**src/rtl/ycbcr_pkg.sv**
```systemverilog
// Constants shared by the RGB565<->YCbCr converters (BT.601 full range, x256).
package ycbcr_pkg;
  localparam int C_R_CR   = 359;
  localparam int C_G_CB   = 88;
  localparam int C_G_CR   = 183;
  localparam int C_B_CB   = 454;
  localparam int C_OFFSET = 128;
  localparam int C_SHIFT  = 8;
  localparam int C_RND    = 128;

  localparam int W_PROD = 18;
  localparam int W_RES  = 11;

  // Signed 9-bit chroma times an unsigned coefficient; |result| <= 454*128 fits 18 bits.
  function automatic logic signed [W_PROD-1:0] mul_coef(input logic signed [8:0] x,
                                                         input int c);
    logic signed [W_PROD-1:0] xe;
    logic signed [W_PROD-1:0] ce;
    xe = {{(W_PROD-9){x[8]}}, x};
    ce = W_PROD'(c);
    return xe * ce;
  endfunction
endpackage

```
**src/rtl/ycbcr_rgb565_sat_u8.sv**
```systemverilog
// Clamp an 11-bit signed value into the unsigned 8-bit range 0..255.
module sat_u8 (
  input  logic signed [10:0] din_i,
  output logic        [7:0]  dout_o
);
  always_comb begin
    dout_o = din_i[7:0];
    if (din_i[10]) begin
      dout_o = 8'h00;
    end else if (din_i[9:8] != 2'b00) begin
      dout_o = 8'hFF;
    end
  end
endmodule

```
**src/rtl/ycbcr_rgb565.sv**
```systemverilog
// Three-stage YCbCr (BT.601 full range) to RGB565 converter, one pixel per cycle.
module ycbcr_rgb565
  import ycbcr_pkg::*;
#(
  parameter int ROUND = 1
) (
  input  logic        sys_clk,
  input  logic        sys_rst_n,
  input  logic        pre_rd_en,
  input  logic [7:0]  img_y,
  input  logic [7:0]  img_cb,
  input  logic [7:0]  img_cr,
  output logic        rd_en_dly,
  output logic [15:0] rgb565_data
);
  localparam logic signed [W_PROD-1:0] K = (ROUND == 1) ? W_PROD'(C_RND) : '0;

  logic                     v1_q, v2_q, v3_q;
  logic signed [9:0]        y_d, y_q;
  logic signed [8:0]        cb_d, cr_d;
  logic signed [W_PROD-1:0] pr_d, pgb_d, pgr_d, pb_d;
  logic signed [W_PROD-1:0] pr_q, pgb_q, pgr_q, pb_q;
  logic signed [W_PROD-1:0] sum_r, sum_g, sum_b, sh_r, sh_g, sh_b;
  logic signed [W_RES-1:0]  r_d, g_d, b_d, r_q, g_q, b_q;
  logic [7:0]               r8, g8, b8;
  logic [15:0]              rgb_d, rgb_q;
  logic                     unused_bits;

  // Stage 1: remove chroma offset and form the four coefficient products.
  always_comb begin
    y_d   = {2'b00, img_y};
    cb_d  = 9'({1'b0, img_cb}) - 9'(C_OFFSET);
    cr_d  = 9'({1'b0, img_cr}) - 9'(C_OFFSET);
    pr_d  = mul_coef(cr_d, C_R_CR);
    pgb_d = mul_coef(cb_d, C_G_CB);
    pgr_d = mul_coef(cr_d, C_G_CR);
    pb_d  = mul_coef(cb_d, C_B_CB);
  end

  // Stage 2: scale back by 256 (arithmetic shift floors; K turns it into rounding).
  always_comb begin
    sum_r = pr_q + K;
    sum_g = pgb_q + pgr_q + K;
    sum_b = pb_q + K;
    sh_r  = sum_r >>> C_SHIFT;
    sh_g  = sum_g >>> C_SHIFT;
    sh_b  = sum_b >>> C_SHIFT;
    r_d   = {y_q[9], y_q} + sh_r[W_RES-1:0];
    g_d   = {y_q[9], y_q} - sh_g[W_RES-1:0];
    b_d   = {y_q[9], y_q} + sh_b[W_RES-1:0];
  end

  sat_u8 u_sat_r (.din_i(r_q), .dout_o(r8));
  sat_u8 u_sat_g (.din_i(g_q), .dout_o(g8));
  sat_u8 u_sat_b (.din_i(b_q), .dout_o(b8));

  assign rgb_d = {r8[7:3], g8[7:2], b8[7:3]};

  assign unused_bits = ^{sh_r[W_PROD-1:W_RES], sh_g[W_PROD-1:W_RES], sh_b[W_PROD-1:W_RES],
                         r8[2:0], g8[1:0], b8[2:0]};

  always_ff @(posedge sys_clk or negedge sys_rst_n) begin
    if (!sys_rst_n) begin
      v1_q  <= 1'b0;
      v2_q  <= 1'b0;
      v3_q  <= 1'b0;
      y_q   <= '0;
      pr_q  <= '0;
      pgb_q <= '0;
      pgr_q <= '0;
      pb_q  <= '0;
      r_q   <= '0;
      g_q   <= '0;
      b_q   <= '0;
      rgb_q <= '0;
    end else begin
      v1_q <= pre_rd_en;
      v2_q <= v1_q;
      v3_q <= v2_q;
      if (pre_rd_en) begin
        y_q   <= y_d;
        pr_q  <= pr_d;
        pgb_q <= pgb_d;
        pgr_q <= pgr_d;
        pb_q  <= pb_d;
      end
      if (v1_q) begin
        r_q <= r_d;
        g_q <= g_d;
        b_q <= b_d;
      end
      // Output holds the last valid pixel through idle cycles.
      if (v2_q) begin
        rgb_q <= rgb_d;
      end
    end
  end

  assign rd_en_dly   = v3_q;
  assign rgb565_data = rgb_q;
endmodule

```
**config.mk**
```make
export PLATFORM = ihp-sg13g2
export DESIGN_NAME = ycbcr_rgb565
export DESIGN_NICKNAME = d
export VERILOG_FILES = /design/src/rtl/ycbcr_pkg.sv /design/src/rtl/ycbcr_rgb565_sat_u8.sv /design/src/rtl/ycbcr_rgb565.sv
export SDC_FILE = /design/constraint.sdc
export NUM_CORES = 1
export LEC_CHECK = 0
export BUFFER_PORTS_ARGS = -buffer_cell sg13g2_buf_1
export CELL_PAD_IN_SITES_DETAIL_PLACEMENT = 0
export CELL_PAD_IN_SITES_GLOBAL_PLACEMENT = 1
export CORE_MARGIN = 20
export CORE_UTILIZATION = 53
export DETAILED_ROUTE_END_ITERATION = 7
export PLACE_DENSITY_LB_ADDON = 0.15
export SLEW_MARGIN = 20
export SYNTH_ARGS = -nofsm -noshare
export SYNTH_HDL_FRONTEND = slang
export SYNTH_SLANG_ARGS = --single-unit
```
**constraint.sdc**
```tcl
create_clock -name sys_clk -period 6.3 [get_ports sys_clk]
set_input_delay 0.315 -clock sys_clk [delete_from_list [all_inputs] [get_ports sys_clk]]
set_output_delay 0.315 -clock sys_clk [all_outputs]
set_load 0.005 [all_outputs]
```
**ihp-sg13g2_excerpts/config.mk**
```make
# Excerpt of ihp-sg13g2/config.mk
# The design's config.mk overrides what is set with ?=.
export DONT_USE_CELLS += \
sg13g2_lgcp_1 \
sg13g2_sighold \
sg13g2_slgcp_1 \
sg13g2_dfrbp_2
export IO_PLACER_V ?= Metal2
export IO_PLACER_H ?= Metal3
export MIN_ROUTING_LAYER    ?= Metal2
export MAX_ROUTING_LAYER    ?= Metal5
```
**ihp-sg13g2_excerpts/tech.lef**
```lef
# Excerpt of ihp-sg13g2/lef/sg13g2_tech.lef
LAYER Metal1
  TYPE ROUTING ;
  DIRECTION HORIZONTAL ;
  PITCH 0.42 ;
  WIDTH 0.16 ;
END Metal1
LAYER Metal2
  TYPE ROUTING ;
  DIRECTION VERTICAL ;
  PITCH 0.48 ;
  WIDTH 0.20 ;
END Metal2
LAYER Metal3
  TYPE ROUTING ;
  DIRECTION HORIZONTAL ;
  PITCH 0.42 ;
  WIDTH 0.20 ;
END Metal3
LAYER Metal4
  TYPE ROUTING ;
  DIRECTION VERTICAL ;
  PITCH 0.48 ;
  WIDTH 0.20 ;
END Metal4
LAYER Metal5
  TYPE ROUTING ;
  DIRECTION HORIZONTAL ;
  PITCH 0.42 ;
  WIDTH 0.20 ;
END Metal5
# Excerpt of ihp-sg13g2/lef/sg13g2_stdcell.lef
SITE CoreSite
  CLASS CORE ;
  SIZE 0.48 BY 3.78 ;
END CoreSite
```
**ihp-sg13g2_excerpts/setRC.tcl**
```tcl
# Excerpt of ihp-sg13g2/setRC.tcl
# kohm/um and pF/um, for estimates until the routed wires are extracted.
set_layer_rc -layer Metal2 -resistance 2.53519E-03 -capacitance 1.69121E-04
set_layer_rc -layer Metal3 -resistance 1.54329E-03 -capacitance 1.82832E-04
set_layer_rc -layer Metal4 -resistance 6.31424E-04 -capacitance 1.66454E-04
set_layer_rc -layer Metal5 -resistance 6.84051E-04 -capacitance 8.57431E-05
set_wire_rc -signal -resistance 2.07259E-03 -capacitance 1.73072E-04
set_wire_rc -clock -resistance 2.48603E-03 -capacitance 1.44812E-04
```
**ihp-sg13g2_excerpts/cells.lib**
```liberty
/* An excerpt, not the whole library; the values are those that the flow read. Cells: for some kinds
   of gate, the type with the most total area after synthesis (run 1). It also covers part of the
   worst setup path after layout (run 1). Delay tables are given for some arcs of that path, cut to
   the rows and columns near its slews and loads. Where several tables fit an arc's edges, the
   slowest sets its delay; tables that set no delay on this path are left out. Everything else is
   left out. */
/* ihp-sg13g2/lib/sg13g2_stdcell_typ_1p20V_25C.lib */
library (sg13g2_stdcell_typ_1p20V_25C) {
  delay_model : table_lookup;
  capacitive_load_unit (1,pf);
  leakage_power_unit : "1pW";
  time_unit : "1ns";
  voltage_unit : "1V";
  nom_temperature : 25;
  nom_voltage : 1.2;
  operating_conditions (sg13g2_stdcell_typ_1p20V_25C) {
    process : 1;
    temperature : 25;
    voltage : 1.2;
  }
  lu_table_template (TIMING_DELAY_7x7ds1) {
    variable_1 : input_net_transition;
    variable_2 : total_output_net_capacitance;
  }
  cell (sg13g2_a21oi_1) {
    area : 9.072;
    cell_leakage_power : 114.477;
    pin (Y) {
      direction : "output";
      function : "!((A1*A2)+B1)";
    }
    pin (A1) {
      direction : "input";
      capacitance : 0.00301392;
    }
    pin (A2) {
      direction : "input";
      capacitance : 0.00304949;
    }
    pin (B1) {
      direction : "input";
      capacitance : 0.00287829;
    }
  }
  cell (sg13g2_a22oi_1) {
    area : 10.8486;
    pin (Y) {
      direction : "output";
      function : "!((A1*A2)+(B1*B2))";
      timing () {
        related_pin : "B1";
        timing_sense : negative_unate;
        timing_type : combinational;
        when : "(A1 * !A2)";
        cell_rise (TIMING_DELAY_7x7ds1) {
          index_1 ("0.0186, 0.0966, 0.174");
          index_2 ("0.001, 0.0234");
          values ( \
            "0.0570122, 0.189285", \
            "0.0875936, 0.225227", \
            "0.108453, 0.259634" \
          );
        }
      }
    }
    pin (A1) {
      direction : "input";
      capacitance : 0.00310361;
    }
    pin (A2) {
      direction : "input";
      capacitance : 0.00309569;
    }
    pin (B1) {
      direction : "input";
      capacitance : 0.00303787;
    }
    pin (B2) {
      direction : "input";
      capacitance : 0.00301539;
    }
  }
  cell (sg13g2_and4_1) {
    area : 14.5152;
    pin (X) {
      direction : "output";
      function : "(A*B*C*D)";
      timing () {
        related_pin : "C";
        timing_sense : positive_unate;
        timing_type : combinational;
        cell_fall (TIMING_DELAY_7x7ds1) {
          index_1 ("0.0186, 0.0966");
          index_2 ("0.001, 0.0234");
          values ( \
            "0.072987, 0.131599", \
            "0.111721, 0.171103" \
          );
        }
      }
    }
    pin (A) {
      direction : "input";
      capacitance : 0.00236977;
    }
    pin (B) {
      direction : "input";
      capacitance : 0.00249579;
    }
    pin (C) {
      direction : "input";
      capacitance : 0.00249119;
    }
    pin (D) {
      direction : "input";
      capacitance : 0.00249915;
    }
  }
  cell (sg13g2_dfrbpq_1) {
    area : 48.9888;
    cell_leakage_power : 510.516;
    pin (Q) {
      direction : "output";
      function : "IQ";
    }
    pin (CLK) {
      direction : "input";
      capacitance : 0.00276968;
    }
    pin (D) {
      direction : "input";
      capacitance : 0.00141962;
    }
    pin (RESET_B) {
      direction : "input";
      capacitance : 0.00508666;
    }
    ff (IQ,IQN) {
      clear : "RESET_B'";
      clocked_on : "CLK";
      next_state : "D";
    }
  }
  cell (sg13g2_nand4_1) {
    area : 10.8864;
    pin (Y) {
      direction : "output";
      function : "!(A*B*C*D)";
      timing () {
        related_pin : "D";
        timing_sense : negative_unate;
        timing_type : combinational;
        cell_fall (TIMING_DELAY_7x7ds1) {
          index_1 ("0.0186, 0.0966, 0.174");
          index_2 ("0.001, 0.0234");
          values ( \
            "0.0829563, 0.26089", \
            "0.108794, 0.289985", \
            "0.1265, 0.313436" \
          );
        }
      }
    }
    pin (A) {
      direction : "input";
      capacitance : 0.00287103;
    }
    pin (B) {
      direction : "input";
      capacitance : 0.00301034;
    }
    pin (C) {
      direction : "input";
      capacitance : 0.00302907;
    }
    pin (D) {
      direction : "input";
      capacitance : 0.00299934;
    }
  }
  cell (sg13g2_nor2_1) {
    area : 7.2576;
    pin (Y) {
      direction : "output";
      function : "!(A+B)";
      timing () {
        related_pin : "A";
        timing_sense : negative_unate;
        timing_type : combinational;
        cell_fall (TIMING_DELAY_7x7ds1) {
          index_1 ("0.0966, 0.174");
          index_2 ("0.001, 0.0234");
          values ( \
            "0.0514367, 0.123247", \
            "0.0665129, 0.158645" \
          );
        }
      }
    }
    pin (A) {
      direction : "input";
      capacitance : 0.00304068;
    }
    pin (B) {
      direction : "input";
      capacitance : 0.00291906;
    }
  }
  cell (sg13g2_o21ai_1) {
    area : 9.072;
    cell_leakage_power : 126.64;
    pin (Y) {
      direction : "output";
      function : "!((A1+A2)*B1)";
    }
    pin (A1) {
      direction : "input";
      capacitance : 0.00337155;
    }
    pin (A2) {
      direction : "input";
      capacitance : 0.0033406;
    }
    pin (B1) {
      direction : "input";
      capacitance : 0.00320963;
    }
  }
  cell (sg13g2_xnor2_1) {
    area : 14.5152;
    cell_leakage_power : 194.767;
    pin (Y) {
      direction : "output";
      function : "!(A^B)";
      timing () {
        related_pin : "A";
        timing_sense : non_unate;
        timing_type : combinational;
        cell_rise (TIMING_DELAY_7x7ds1) {
          index_1 ("0.3294, 0.6408");
          index_2 ("0.001, 0.0234");
          values ( \
            "0.12188, 0.295512", \
            "0.150674, 0.374493" \
          );
        }
      }
    }
    pin (A) {
      direction : "input";
      capacitance : 0.00562179;
    }
    pin (B) {
      direction : "input";
      capacitance : 0.00508831;
    }
  }
}
```
# Cells and area after synthesis (run 1), for the excerpt's cell types
# lib_cell n area_um2
set synth_cells_by_type {}
lappend synth_cells_by_type {dfrbpq_1 95 4653.9}
lappend synth_cells_by_type {xnor2_1 127 1843.4}
lappend synth_cells_by_type {o21ai_1 157 1424.3}
lappend synth_cells_by_type {a21oi_1 124 1124.9}
lappend synth_cells_by_type {nor2_1 145 1052.4}
lappend synth_cells_by_type {a22oi_1 52 564.1}
lappend synth_cells_by_type {nand4_1 28 304.8}
lappend synth_cells_by_type {and4_1 6 87.1}
lappend synth_cells_by_type {{other types (33)} 747 7442.7}
lappend synth_cells_by_type {{all cells} 1481 18497.7}

# Cell delays on the worst setup path of the routed design (run 1)
# Loads are pin plus wire capacitance. Wire resistance can move a delay away from a plain table lookup.
dict set report layout_launch {
  kind {in2reg}
  port_arrival_ns 0.3150
}
# lib_cell arc edge_in_out wire_delay_in_ns input_transition_ns fanout load_cap_pF arc_delay_ns
set layout_path_arcs {}
lappend layout_path_arcs {buf_1 A->X rise->rise 0.0000 0.0001 2 0.0067 0.0585}
lappend layout_path_arcs {buf_1 A->X rise->rise 0.0001 0.0356 8 0.0344 0.1531}
lappend layout_path_arcs {buf_1 A->X rise->rise 0.0005 0.1454 8 0.0331 0.1898}
lappend layout_path_arcs {buf_1 A->X rise->rise 0.0004 0.1410 8 0.0347 0.1930}
lappend layout_path_arcs {buf_1 A->X rise->rise 0.0006 0.1475 8 0.0409 0.2118}
lappend layout_path_arcs {nor2_1 A->Y rise->fall 0.0002 0.1722 3 0.0139 0.1187}
lappend layout_path_arcs {a22oi_1 B1->Y fall->rise 0.0001 0.0819 1 0.0061 0.1127}
lappend layout_path_arcs {nand4_1 C->Y rise->fall 0.0001 0.0956 6 0.0329 0.3612}
lappend layout_path_arcs {xnor2_1 A->Y fall->rise 0.0005 0.3794 5 0.0186 0.2688}
lappend layout_path_arcs {nand3_1 A->Y rise->fall 0.0002 0.2165 2 0.0066 0.1360}
lappend layout_path_arcs {a21o_1 B1->X fall->fall 0.0000 0.1057 5 0.0198 0.1797}
lappend layout_path_arcs {and4_1 C->X fall->fall 0.0001 0.0780 3 0.0138 0.1362}
lappend layout_path_arcs {nor4_2 A->Y fall->rise 0.0001 0.0552 3 0.0186 0.2284}
lappend layout_path_arcs {a21oi_1 A1->Y rise->fall 0.0004 0.2106 5 0.0206 0.2100}
lappend layout_path_arcs {nand3_1 C->Y fall->rise 0.0003 0.1669 1 0.0035 0.0883}
lappend layout_path_arcs {nand4_1 D->Y rise->fall 0.0000 0.0621 1 0.0050 0.1299}
lappend layout_path_arcs {nand3_1 B->Y fall->rise 0.0000 0.1121 1 0.0018 0.0632}
dict set report layout_capture {
  arrival_ns 3.1582
  t_required_ns 6.4663
  slack_ns 3.3081
}

==> impl_metrics.csv, run 1 <==
group,metric,value,unit
timing,drv_fanout,1,
pwr,switching_share,33.1,%
outcome,status,"complete, but fails checks",
placed_design,dp.final_hpwl,30.4,mm
pwr,vdd_drop_max,0.00506,V
clock_network,htree_levels,4,
pwr,power_density,159,nW/um2
worst_setup_path,path_max_fanout,8,
clock_network,ctsHoldBuffers,0,
clock_network,ctsResizeCount,0,
pwr,p_seq_share,39.4,%
floorplan,dieArea,51500,um2
route,ant_nets,0,
clock_network,clock_path_buffers,2,
worst_setup_path,timing.rr.start,"pgb_q[6]$_DFFE_PN0P_",
global_routing,antenna_found_initial,0,
floorplan,dieWidth,227,um
worst_setup_path,critPathRequiredTime,6.47,ns
pwr,p_clk_share,18.3,%
pwr,finalPower,3060,uW
pwr,p_sw,1010,uW
timing,finalCritPeriodShare,47.5,%
route,wire_per_inst,24.6,um
floorplan,die_h,227,um
worst_setup_path,start_kind,"input pin",
timing,rsz0062_at_grt,"no",
floorplan,start_util,54.7,%
timing,fmax,0.334,GHz
clock_network,cts_buffers,17,
timing,finalHoldViolCount,0,
clock_network,cts_tree,"built",
worst_setup_path,cp-end-kind,"register",
placed_design,io_buffer_count,43,
placed_design,placed_cells,1514,
clock_network,clock-sinks,95,
timing,slew_violations,0,
run,maxCapViolCount,0,
synthesis,syn_nets,1508,
worst_setup_path,cp-startpoint,"img_cr[5]",
timing,relSlewSlack,84.4,%
route,drt_pre_antenna_iters,4,
floorplan,nWellTaps,0,
pwr,combPwrFrac,42.3,%
synthesis,syn_avg_cell_area,12.5,um2
timing,min_period,2.99,ns
floorplan,std_cell_rows,48,
layout,final_cells,1532,
worst_setup_path,path_class,"in2reg",
placed_design,gp_congestion,0.509,
clock_network,root_buffer,"buf_8",
hold_path,worstHoldStart,"img_y[2]",
layout,utilization,57.0,%
pwr,leakage,0.990,uW
global_routing,grt_first_pass_wirelength,60.2,mm
route,wirelength,37.7,mm
layout,drive_gt1_share,2.02,%
layout,area_delta_synth_final,4.05,%
global_routing,grt_pass1_vias,10048,
layout,nNetsFinal,1560,
synthesis,synth_warnings,1,
hold_path,worstHoldPathType,"in2reg",
synthesis,syn-cell-area,18500,um2
layout,fillers,1974,
floorplan,core_area,33800,um2
synthesis,synth_ff_type,"dfrbpq_1",
timing,tns,0,ns
global_routing,grt_max_degree,17,
timing,setup_violations,0,
synthesis,synth_seq_cells,95,
global_routing,grtUsageTotal,9.69,%
synthesis,syn_inst,1481,
clock_network,clkTransAtPathRegs,0.03,ns
outcome,violations,"fanout limit",
route,vias,10157,
pwr,p_int,2040,uW
timing,max_slew.worst_pin.slew,0.391,ns
layout,diodes,0,
floorplan,ios,44,
clock_network,clock_latency,0.30,ns
route,first_iter_violations,567,
route,post_drt_via_cell_ratio,6.63,
global_routing,overflow,0,
worst_setup_path,cp.arrival,3.16,ns
synthesis,synth_cell_types,41,
synthesis,yosysSeqAreaShare,25.2,%
clock_network,post_cts.repair.setup_buffers,0,
route,post-route-drc-count,0,
timing,finalClockSkew,0.0159,ns
==> stage by stage <==
| step | cell area, um2 | hold WS, ns | worst slack [ns] |
|---|---|---|---|
| after floorplan | 18500 | 0.191 | 3.92 |
| after global placement | 18500 | 0.273 | 3.20 |
| after detailed placement | 18500 | 0.278 | 3.09 |
| after CTS | 19200 | 0.142 | 3.39 |
| after global routing | 19200 | 0.143 | 3.06 |
| final | 19200 | 0.177 | 3.31 |
==> power by group through the flow <==
stage,Sequential [uW],Clock (uW),Combinational (uW)
after CTS,1210,570,1290
after global routing,1230,594,1430
after global placement,1210,0,1260
final,1200,560,1290
after floorplan,1150,0,1110
after detailed placement,1210,0,1280
==> registers in the layout (all words and copies together), names as in the netlist <==
| signal | count |
|---|---|
| rgb565_data | 16 |
| pgb_q | 12 |
| pgr_q | 12 |
| pr_q | 10 |
| g_q | 9 |
| pb_q | 9 |
| b_q | 8 |
| r_q | 8 |
| y_q | 8 |
| rd_en_dly | 1 |
| v1_q | 1 |
| v2_q | 1 |
==> final cells by class <==
class / instances / area, um2 / area share (%)
clock buffer: 17 / 749 / 3.89
clock inverter: 1 / 5.44 / 0.0283
inverter: 71 / 396 / 2.05
multi-input combinational: 1179 / 12200 / 63.5
sequential: 95 / 4650 / 24.2
timing repair buffer: 169 / 1230 / 6.37
==> per-layer routing <==
layer	vias to the layer above	track usage, %	routed length (um)
Metal3	223	16.2	17600
Metal4	4	0.222	1420
Metal2	4664	23.0	18700
Metal1	5266	-	-
Metal5	-	0	8
==> Yosys cell counts, types with 30 or more instances <==
master / n / area [um2]
a22oi_1: 52 / 564
nor3_1: 34 / 308
buf_1: 98 / 711
mux2_1: 56 / 1020
a21o_1: 34 / 432
nor2b_1: 36 / 327
nand3_1: 55 / 499
xnor2_1: 127 / 1840
dfrbpq_1: 95 / 4650
inv_1: 68 / 370
o21ai_1: 157 / 1420
nand2b_1: 30 / 272
a221oi_1: 36 / 523
nand2_1: 143 / 1040
a21oi_1: 124 / 1120
nor2_1: 145 / 1050
==> final timing paths <==
path / to / slack, ns / depth (start not counted)
setup / recovery: pr_q[14]$_DFFE_PN0P_ / 3.31 / 17
hold / removal: y_q[2]$_DFFE_PN0P_ / 0.18 / 3
setup reg to reg: g_q[9]$_DFFE_PN0P_ / 3.42 / 13
hold reg to reg: r_q[6]$_DFFE_PN0P_ / 0.28 / 2
max in group asynchronous: rgb565_data[14]$_DFFE_PN0P_ / 5.00 / 5
min in group asynchronous: pgb_q[10]$_DFFE_PN0P_ / 0.28 / 1
==> logic make-up after synthesis <==
logic type	share of synthesized area, %
xor+xnor	12.2
flops	25.2
buf+inv	8.80
simple gates	26.0
mux	5.71
compound gates	22.1
==> worst max-delay path, stage by stage <==
cell     delay, ns
buf_1         0.06
buf_1         0.15
buf_1         0.19
buf_1         0.19
buf_1         0.21
nor2_1        0.12
a22oi_1       0.11
nand4_1       0.36
xnor2_1       0.27
nand3_1       0.14
a21o_1        0.18
and4_1        0.14
nor4_2        0.23
a21oi_1       0.21
nand3_1       0.09
nand4_1       0.13
nand3_1       0.06
==> cell usage in the layout (no fill, tap or decap), types with 34 or more instances in the layout <==
| cell type | count |
|---|---|
| nor2_1 | 145 |
| dfrbpq_1 | 95 |
| o21ai_1 | 157 |
| a21o_1 | 34 |
| nor3_1 | 34 |
| a22oi_1 | 52 |
| mux2_1 | 56 |
| nand3_1 | 55 |
| inv_1 | 69 |
| nor2b_1 | 36 |
| nand2_1 | 143 |
| a21oi_1 | 124 |
| buf_1 | 169 |
| xnor2_1 | 127 |
| a221oi_1 | 36 |
Note: power is estimated with default switching activity, not from simulation.
==> inputs of run 2 (changes only) <==
--- a/config.mk
+++ b/config.mk
@@ -9,7 +9,7 @@
 export CELL_PAD_IN_SITES_DETAIL_PLACEMENT = 0
 export CELL_PAD_IN_SITES_GLOBAL_PLACEMENT = 1
 export CORE_MARGIN = 20
-export CORE_UTILIZATION = 53
+export CORE_UTILIZATION = 49
 export DETAILED_ROUTE_END_ITERATION = 7
 export PLACE_DENSITY_LB_ADDON = 0.15
 export SLEW_MARGIN = 20
==> constraint.sdc (replaced) <==
create_clock -name sys_clk -period 2.92 [get_ports sys_clk]
set_input_delay 0.146 -clock sys_clk [delete_from_list [all_inputs] [get_ports sys_clk]]
set_output_delay 0.146 -clock sys_clk [all_outputs]
set_load 0.005 [all_outputs]
==> run 2 against run 1 <==
Effect of this change: the flow still finishes with violations (fanout limit); final cell count rose by 2.0%; non-clock buffer count increased by 30; power rose by 120%; clock skew about the same; flip-flop and latch count unchanged; sequential power is 120% higher; sequential share of layout area fell by 0.37 points; critical path depth down 3; clock-buffer cell count is the same; via count grew 0.48%; critical path type is now reg2reg.
==> impl_metrics.csv, run 2 (synthesized netlist as in run 1, its figures left out) <==
group,metric,value,unit
route,vias,10206,
route,wire_per_inst,24.8,um
clock_network,cts_tree,"built",
route,post_drt_via_cell_ratio,6.53,
timing,timing.hold.ws,0.0317,ns
worst_setup_path,path_max_fanout,5,
timing,tns,0,ns
clock_network,clock_latency,0.30,ns
floorplan,std_cell_rows,50,
layout,area_delta_synth_final,5.66,%
timing,finalHoldViolCount,0,
clock_network,cts_buffers,17,
route,wl_metal4,1.34,mm
layout,largest_reg_flops,16,
worst_setup_path,worstPathBufferInverterCount,1,
floorplan,dieWidth,234,um
route,drt_pre_antenna_iters,4,
worst_setup_path,path_class,"reg2reg",
global_routing,grt_first_pass_wirelength,61.7,mm
worst_setup_path,critPathRequiredTime,3.10,ns
floorplan,dieArea,54900,um2
layout,mostFrequentLayoutCells,"186 x buf_1, 157 x o21ai_1, 145 x nor2_1, 143 x nand2_1, 127 x xnor2_1",
timing,max_slew.worst_pin.slew,0.432,ns
clock_network,root_buffer,"buf_8",
floorplan,die_h,234,um
global_routing,grt_pass1_vias,10162,
worst_setup_path,cpMaxStageDelayCell,"a221oi_1",
layout,drive_gt1_share,2.50,%
placed_design,post-place-ws,0.107,ns
outcome,status,"complete, but fails checks",
layout,diodes,0,
run,maxCapViolCount,0,
global_routing,overflow,0,
route,wl_metal2,19.1,mm
timing,finalCritPeriodShare,92.2,%
timing,worst_slack,0.229,ns
hold_path,worstHoldPathType,"in2reg",
clock_network,ctsResizeCount,0,
floorplan,ios,44,
placed_design,io_buffer_count,43,
worst_setup_path,cp-end-kind,"register",
timing,slew_violations,0,
global_routing,grtUsageTotal,9.31,%
floorplan,core_area,36700,um2
global_routing,antenna_found_initial,0,
timing,relSlewSlack,82.8,%
route,post-route-drc-count,0,
pwr,power_density,342,nW/um2
clock_network,clkTransAtPathRegs,0.03,ns
clock_network,clock_path_buffers,2,
timing,rsz0062_at_grt,"no",
pwr,vdd_drop_max,0.00651,V
global_routing,grt_max_degree,17,
layout,layout_commonest_cell,"buf_1",
outcome,violations,"fanout limit",
placed_design,dp.final_hpwl,31.4,mm
timing,fmax,0.372,GHz
route,ant_nets,0,
clock_network,clock-sinks,95,
timing,drv_fanout,1,
timing,min_period,2.69,ns
timing,finalClockSkew,0.0157,ns
floorplan,start_util,50.5,%
clock_network,htree_levels,4,
layout,nNetsFinal,1590,
placed_design,gp_congestion,0.511,
worst_setup_path,cp_cell_sequence,"nor2_1 -> o21ai_1 -> nand4_1 -> a22oi_1 -> nand3_1 -> a221oi_1 -> buf_2 -> mux2_2 -> a221oi_1 -> a221oi_1 -> a221oi_1 -> o21ai_1 -> a21oi_2 -> o21ai_1",
floorplan,nWellTaps,0,
layout,fillers,2199,
placed_design,placed_cells,1535,
worst_setup_path,cpPeakStageDelay,0.28,ns
worst_setup_path,cp_common_cell,"a221oi_1",
layout,final_cells,1562,
worst_setup_path,cp_top_family,"compound AO/OA/AOI/OAI gates",
pwr,leakage,1.15,uW
worst_setup_path,start_kind,"register",
route,first_iter_violations,571,
timing,setup_violations,0,
worst_setup_path,cp.arrival,2.87,ns
route,wirelength,38.7,mm
route,dr_wl_metal3,18.2,mm
[run 2: changes by cell type in the layout (fill, tap and decap cells not counted), sizes merged]
cell         before  now
dlygate4sd3       0    5
buf             186  211
[run 2: through the flow]
step / util [%] / instance area (um2) / power (uW)
6_report: 53.3 / 19500 / 6690
5_1_grt: 53.3 / 19500 / 7120
4_1_cts: 53.2 / 19500 / 6690
3_5_place_dp: 51.0 / 18700 / 5440
3_3_place_gp: 50.9 / 18700 / 5410
2_1_floorplan: - / 18500 / 4880
[run 2: final cells by class]
| class | count | area, um2 | area share [%] |
|---|---|---|---|
| multi-input cells | 1179 | 12200 | 62.5 |
| flip-flops and latches | 95 | 4650 | 23.8 |
| inverters | 71 | 396 | 2.02 |
| clock buffers | 17 | 749 | 3.83 |
| repair buffers | 199 | 1520 | 7.80 |
| clock inverters | 1 | 5.44 | 0.0278 |
[run 2: layer usage]
metal | global-route usage, % | vias up | share of wire [%]
Metal1 | - | 5332 | -
Metal2 | 22.1 | 4688 | 49
Metal3 | 15.5 | 178 | 47
Metal4 | 0.440 | 8 | 3.5
Metal5 | 0 | - | 0.13
[run 2: final timing paths]
path                                       from                           to  slack (ns)  cells after the start
min reg2reg                  r_q[6]$_DFFE_PN0P_           r_q[6]$_DFFE_PN0P_        0.29                      2
min                                    img_y[0]           y_q[0]$_DFFE_PN0P_        0.03                      2
min in group asynchronous             sys_rst_n  rgb565_data[11]$_DFFE_PN0P_        0.10                      1
max reg2reg                pgb_q[6]$_DFFE_PN0P_           g_q[9]$_DFFE_PN0P_        0.23                     14
max                        pgb_q[6]$_DFFE_PN0P_           g_q[9]$_DFFE_PN0P_        0.23                     14
max in group asynchronous             sys_rst_n         pgb_q[9]$_DFFE_PN0P_        1.98                      4
[run 2: report_power, final]
group / total, uW / internal [uW] / switching (uW)
Sequential: 2600 / 2360 / 237
Clock: 1210 / 820 / 390
Combinational: 2880 / 1260 / 1620
Total: 6690 / 4440 / 2250
[run 2: what timing repair did]
action                                  in CTS  in global routing
endpoints found under the hold margin        5                  0
hold buffers                                 5                  0
endpoints found under the setup margin       0                  4
setup buffers                                0                  4
==> inputs of run 3 (changes only) <==
--- a/config.mk
+++ b/config.mk
@@ -9,7 +9,7 @@
 export CELL_PAD_IN_SITES_DETAIL_PLACEMENT = 0
 export CELL_PAD_IN_SITES_GLOBAL_PLACEMENT = 1
 export CORE_MARGIN = 20
-export CORE_UTILIZATION = 49
+export CORE_UTILIZATION = 53
 export DETAILED_ROUTE_END_ITERATION = 7
 export PLACE_DENSITY_LB_ADDON = 0.15
 export SLEW_MARGIN = 20
==> constraint.sdc (replaced) <==
create_clock -name sys_clk -period 3.4 [get_ports sys_clk]
set_input_delay 0.17 -clock sys_clk [delete_from_list [all_inputs] [get_ports sys_clk]]
set_output_delay 0.17 -clock sys_clk [all_outputs]
set_load 0.005 [all_outputs]
==> run 3 against run 2 <==
Effect of this change: the flow still finishes with violations (fanout limit); sequential power is 14% lower; first-iteration DRC count is 9.5% lower; cell area is 1.3% lower; power is 15% lower; global-route usage is 0.50 points higher; via count is 1.0% lower; combinational power is 16% lower; highest routed layer unchanged; fmax is 1.8% lower.
==> impl_metrics.csv, run 3 (synthesized netlist as in run 1, its figures left out) <==
group,metric,value,unit
route,vias,10104,
layout,drive_gt1_share,2.08,%
clock_network,clock-sinks,95,
layout,final_cells,1536,
worst_setup_path,cpMaxStageDelayCell,"a221oi_1",
clock_network,root_buffer,"buf_8",
clock_network,clock_latency,0.31,ns
global_routing,grt_first_pass_wirelength,61.0,mm
pwr,vdd_drop_max,0.0120,V
floorplan,std_cell_rows,48,
worst_setup_path,start_kind,"register",
placed_design,dp.final_hpwl,30.6,mm
clock_network,cts_tree,"built",
route,drt_pre_antenna_iters,5,
timing,fmax,0.365,GHz
layout,area_delta_synth_final,4.27,%
timing,rsz0062_at_grt,"no",
worst_setup_path,path_max_fanout,5,
timing,timing.hold.ws,0.0235,ns
route,wl_metal2,19.0,mm
layout,layout_commonest_cell,"buf_1",
worst_setup_path,cp-end-kind,"register",
clock_network,clkTransAtPathRegs,0.03,ns
floorplan,ios,44,
layout,largest_reg_flops,16,
worst_setup_path,reg2reg_depth,13,
floorplan,die_h,227,um
hold_path,holdPathStages,3,
clock_network,post_cts.repair.setup_buffers,0,
route,wirelength,38.0,mm
clock_network,ctsResizeCount,0,
route,ant_nets,0,
worst_setup_path,critPathRequiredTime,3.59,ns
clock_network,cts_buffers,17,
clock_network,htree_levels,4,
run,maxCapViolCount,0,
route,wire_per_inst,24.7,um
worst_setup_path,cp_top_family,"compound AO/OA/AOI/OAI gates",
hold_path,holdPathEnd,"y_q[7]$_DFFE_PN0P_",
placed_design,placed_cells,1517,
worst_setup_path,path_class,"reg2reg",
outcome,violations,"fanout limit",
worst_setup_path,timing.rr.start,"pgb_q[6]$_DFFE_PN0P_",
worst_setup_path,worst-r2r-setup-slack,0.66,ns
timing,slew_violations,0,
timing,max_slew.worst_pin.slew,0.458,ns
floorplan,core_area,33800,um2
route,post_drt_via_cell_ratio,6.58,
pwr,leakage,0.979,uW
worst_setup_path,cp_common_cell,"a221oi_1",
global_routing,grt_pass1_vias,10044,
route,post-route-drc-count,0,
global_routing,grtUsageTotal,9.81,%
floorplan,nWellTaps,0,
worst_setup_path,worstPathBufferInverterCount,0,
worst_setup_path,r2r-end,"g_q[7]$_DFFE_PN0P_",
timing,finalClockSkew,0.0260,ns
layout,nNetsFinal,1564,
global_routing,antenna_found_initial,0,
timing,finalCritPeriodShare,80.6,%
placed_design,gp_congestion,0.517,
floorplan,dieWidth,227,um
layout,mostFrequentLayoutCells,"171 x buf_1, 157 x o21ai_1, 145 x nor2_1, 143 x nand2_1, 127 x xnor2_1",
global_routing,overflow,0,
timing,setup_violations,0,
worst_setup_path,cp.arrival,2.93,ns
pwr,power_density,294,nW/um2
timing,min_period,2.74,ns
hold_path,worstHoldStart,"img_y[7]",
timing,relSlewSlack,81.7,%
floorplan,dieArea,51500,um2
worst_setup_path,cpPeakStageDelay,0.32,ns
placed_design,io_buffer_count,43,
route,wl_metal4,1.26,mm
timing,finalHoldViolCount,0,
worst_setup_path,cp_cell_sequence,"nor2_1 -> o21ai_1 -> nand4_1 -> a22oi_1 -> nand3_1 -> a221oi_1 -> mux2_2 -> a221oi_1 -> a221oi_1 -> a221oi_1 -> nor2_1 -> xnor2_1 -> mux2_1",
timing,tns,0,ns
hold_path,worstHoldPathType,"in2reg",
route,first_iter_violations,517,
layout,diodes,0,
route,dr_wl_metal3,17.6,mm
global_routing,grt_max_degree,17,
floorplan,start_util,54.7,%
timing,drv_fanout,1,
clock_network,clock_path_buffers,2,
outcome,status,"complete, but fails checks",
-- run 3: cell count changes in the layout (fill, tap and decap cells not counted), sizes merged --
cell	previous run	this run
buf	211	189
dlygate4sd3	5	1
-- run 3: how the worst max path moves through the flow --
stage | cells after the start | start | end
floorplan | 15 | pgr_q[5]$_DFFE_PN0P_ | g_q[7]$_DFFE_PN0P_
global placement | 16 | img_cr[7] | pr_q[14]$_DFFE_PN0P_
detailed placement | 16 | img_cr[5] | pgr_q[12]$_DFFE_PN0P_
CTS | 13 | pgb_q[6]$_DFFE_PN0P_ | g_q[7]$_DFFE_PN0P_
global route | 13 | pgr_q[5]$_DFFE_PN0P_ | g_q[7]$_DFFE_PN0P_
finish | 13 | pgb_q[6]$_DFFE_PN0P_ | g_q[7]$_DFFE_PN0P_
-- run 3: per-stage QoR --
step / instance area [um2] / setup slack, ns / total power, uW / util, %
final: 19300 / 0.659 / 5670 / 57.1
after global routing: 19300 / 0.415 / 6050 / 57.1
after CTS: 19300 / 0.681 / 5690 / 57.0
after detailed placement: 18500 / 0.547 / 4620 / 54.8
after global placement: 18500 / 0.597 / 4580 / 54.8
after floorplan: 18500 / 1.02 / 4190 / -
-- run 3: repair_timing --
action,in CTS,in global routing
setup endpoints to repair,0,0
hold buffers,0,1
hold endpoints to repair,0,1
-- run 3: tightest hold or removal path: cells and delay by family --
kind / cells / cell delay [ns]
compound gates: 1 / 0.04
buf+inv: 1 / 0.05
simple gates: 1 / 0.04
-- run 3: final cells by class --
type	count	area, um2
clock inverters	1	5.44
flip-flops and latches	95	4650
inverters	71	396
repair buffers	173	1270
fillers	2022	14500
clock buffers	17	749
multi-input cells	1179	12200
-- run 3: power by group --
group,switching [uW],internal (uW)
Clock,331,706
Combinational,1350,1060
Sequential,204,2030
Total,1880,3790
-- run 3: per-layer routing --
metal	track usage (%)	vias to the layer above	share of wire [%]
Metal3	16.4	242	46
Metal1	-	5281	-
Metal2	23.5	4574	50
Metal4	0	7	3.3
Metal5	0	-	0.21
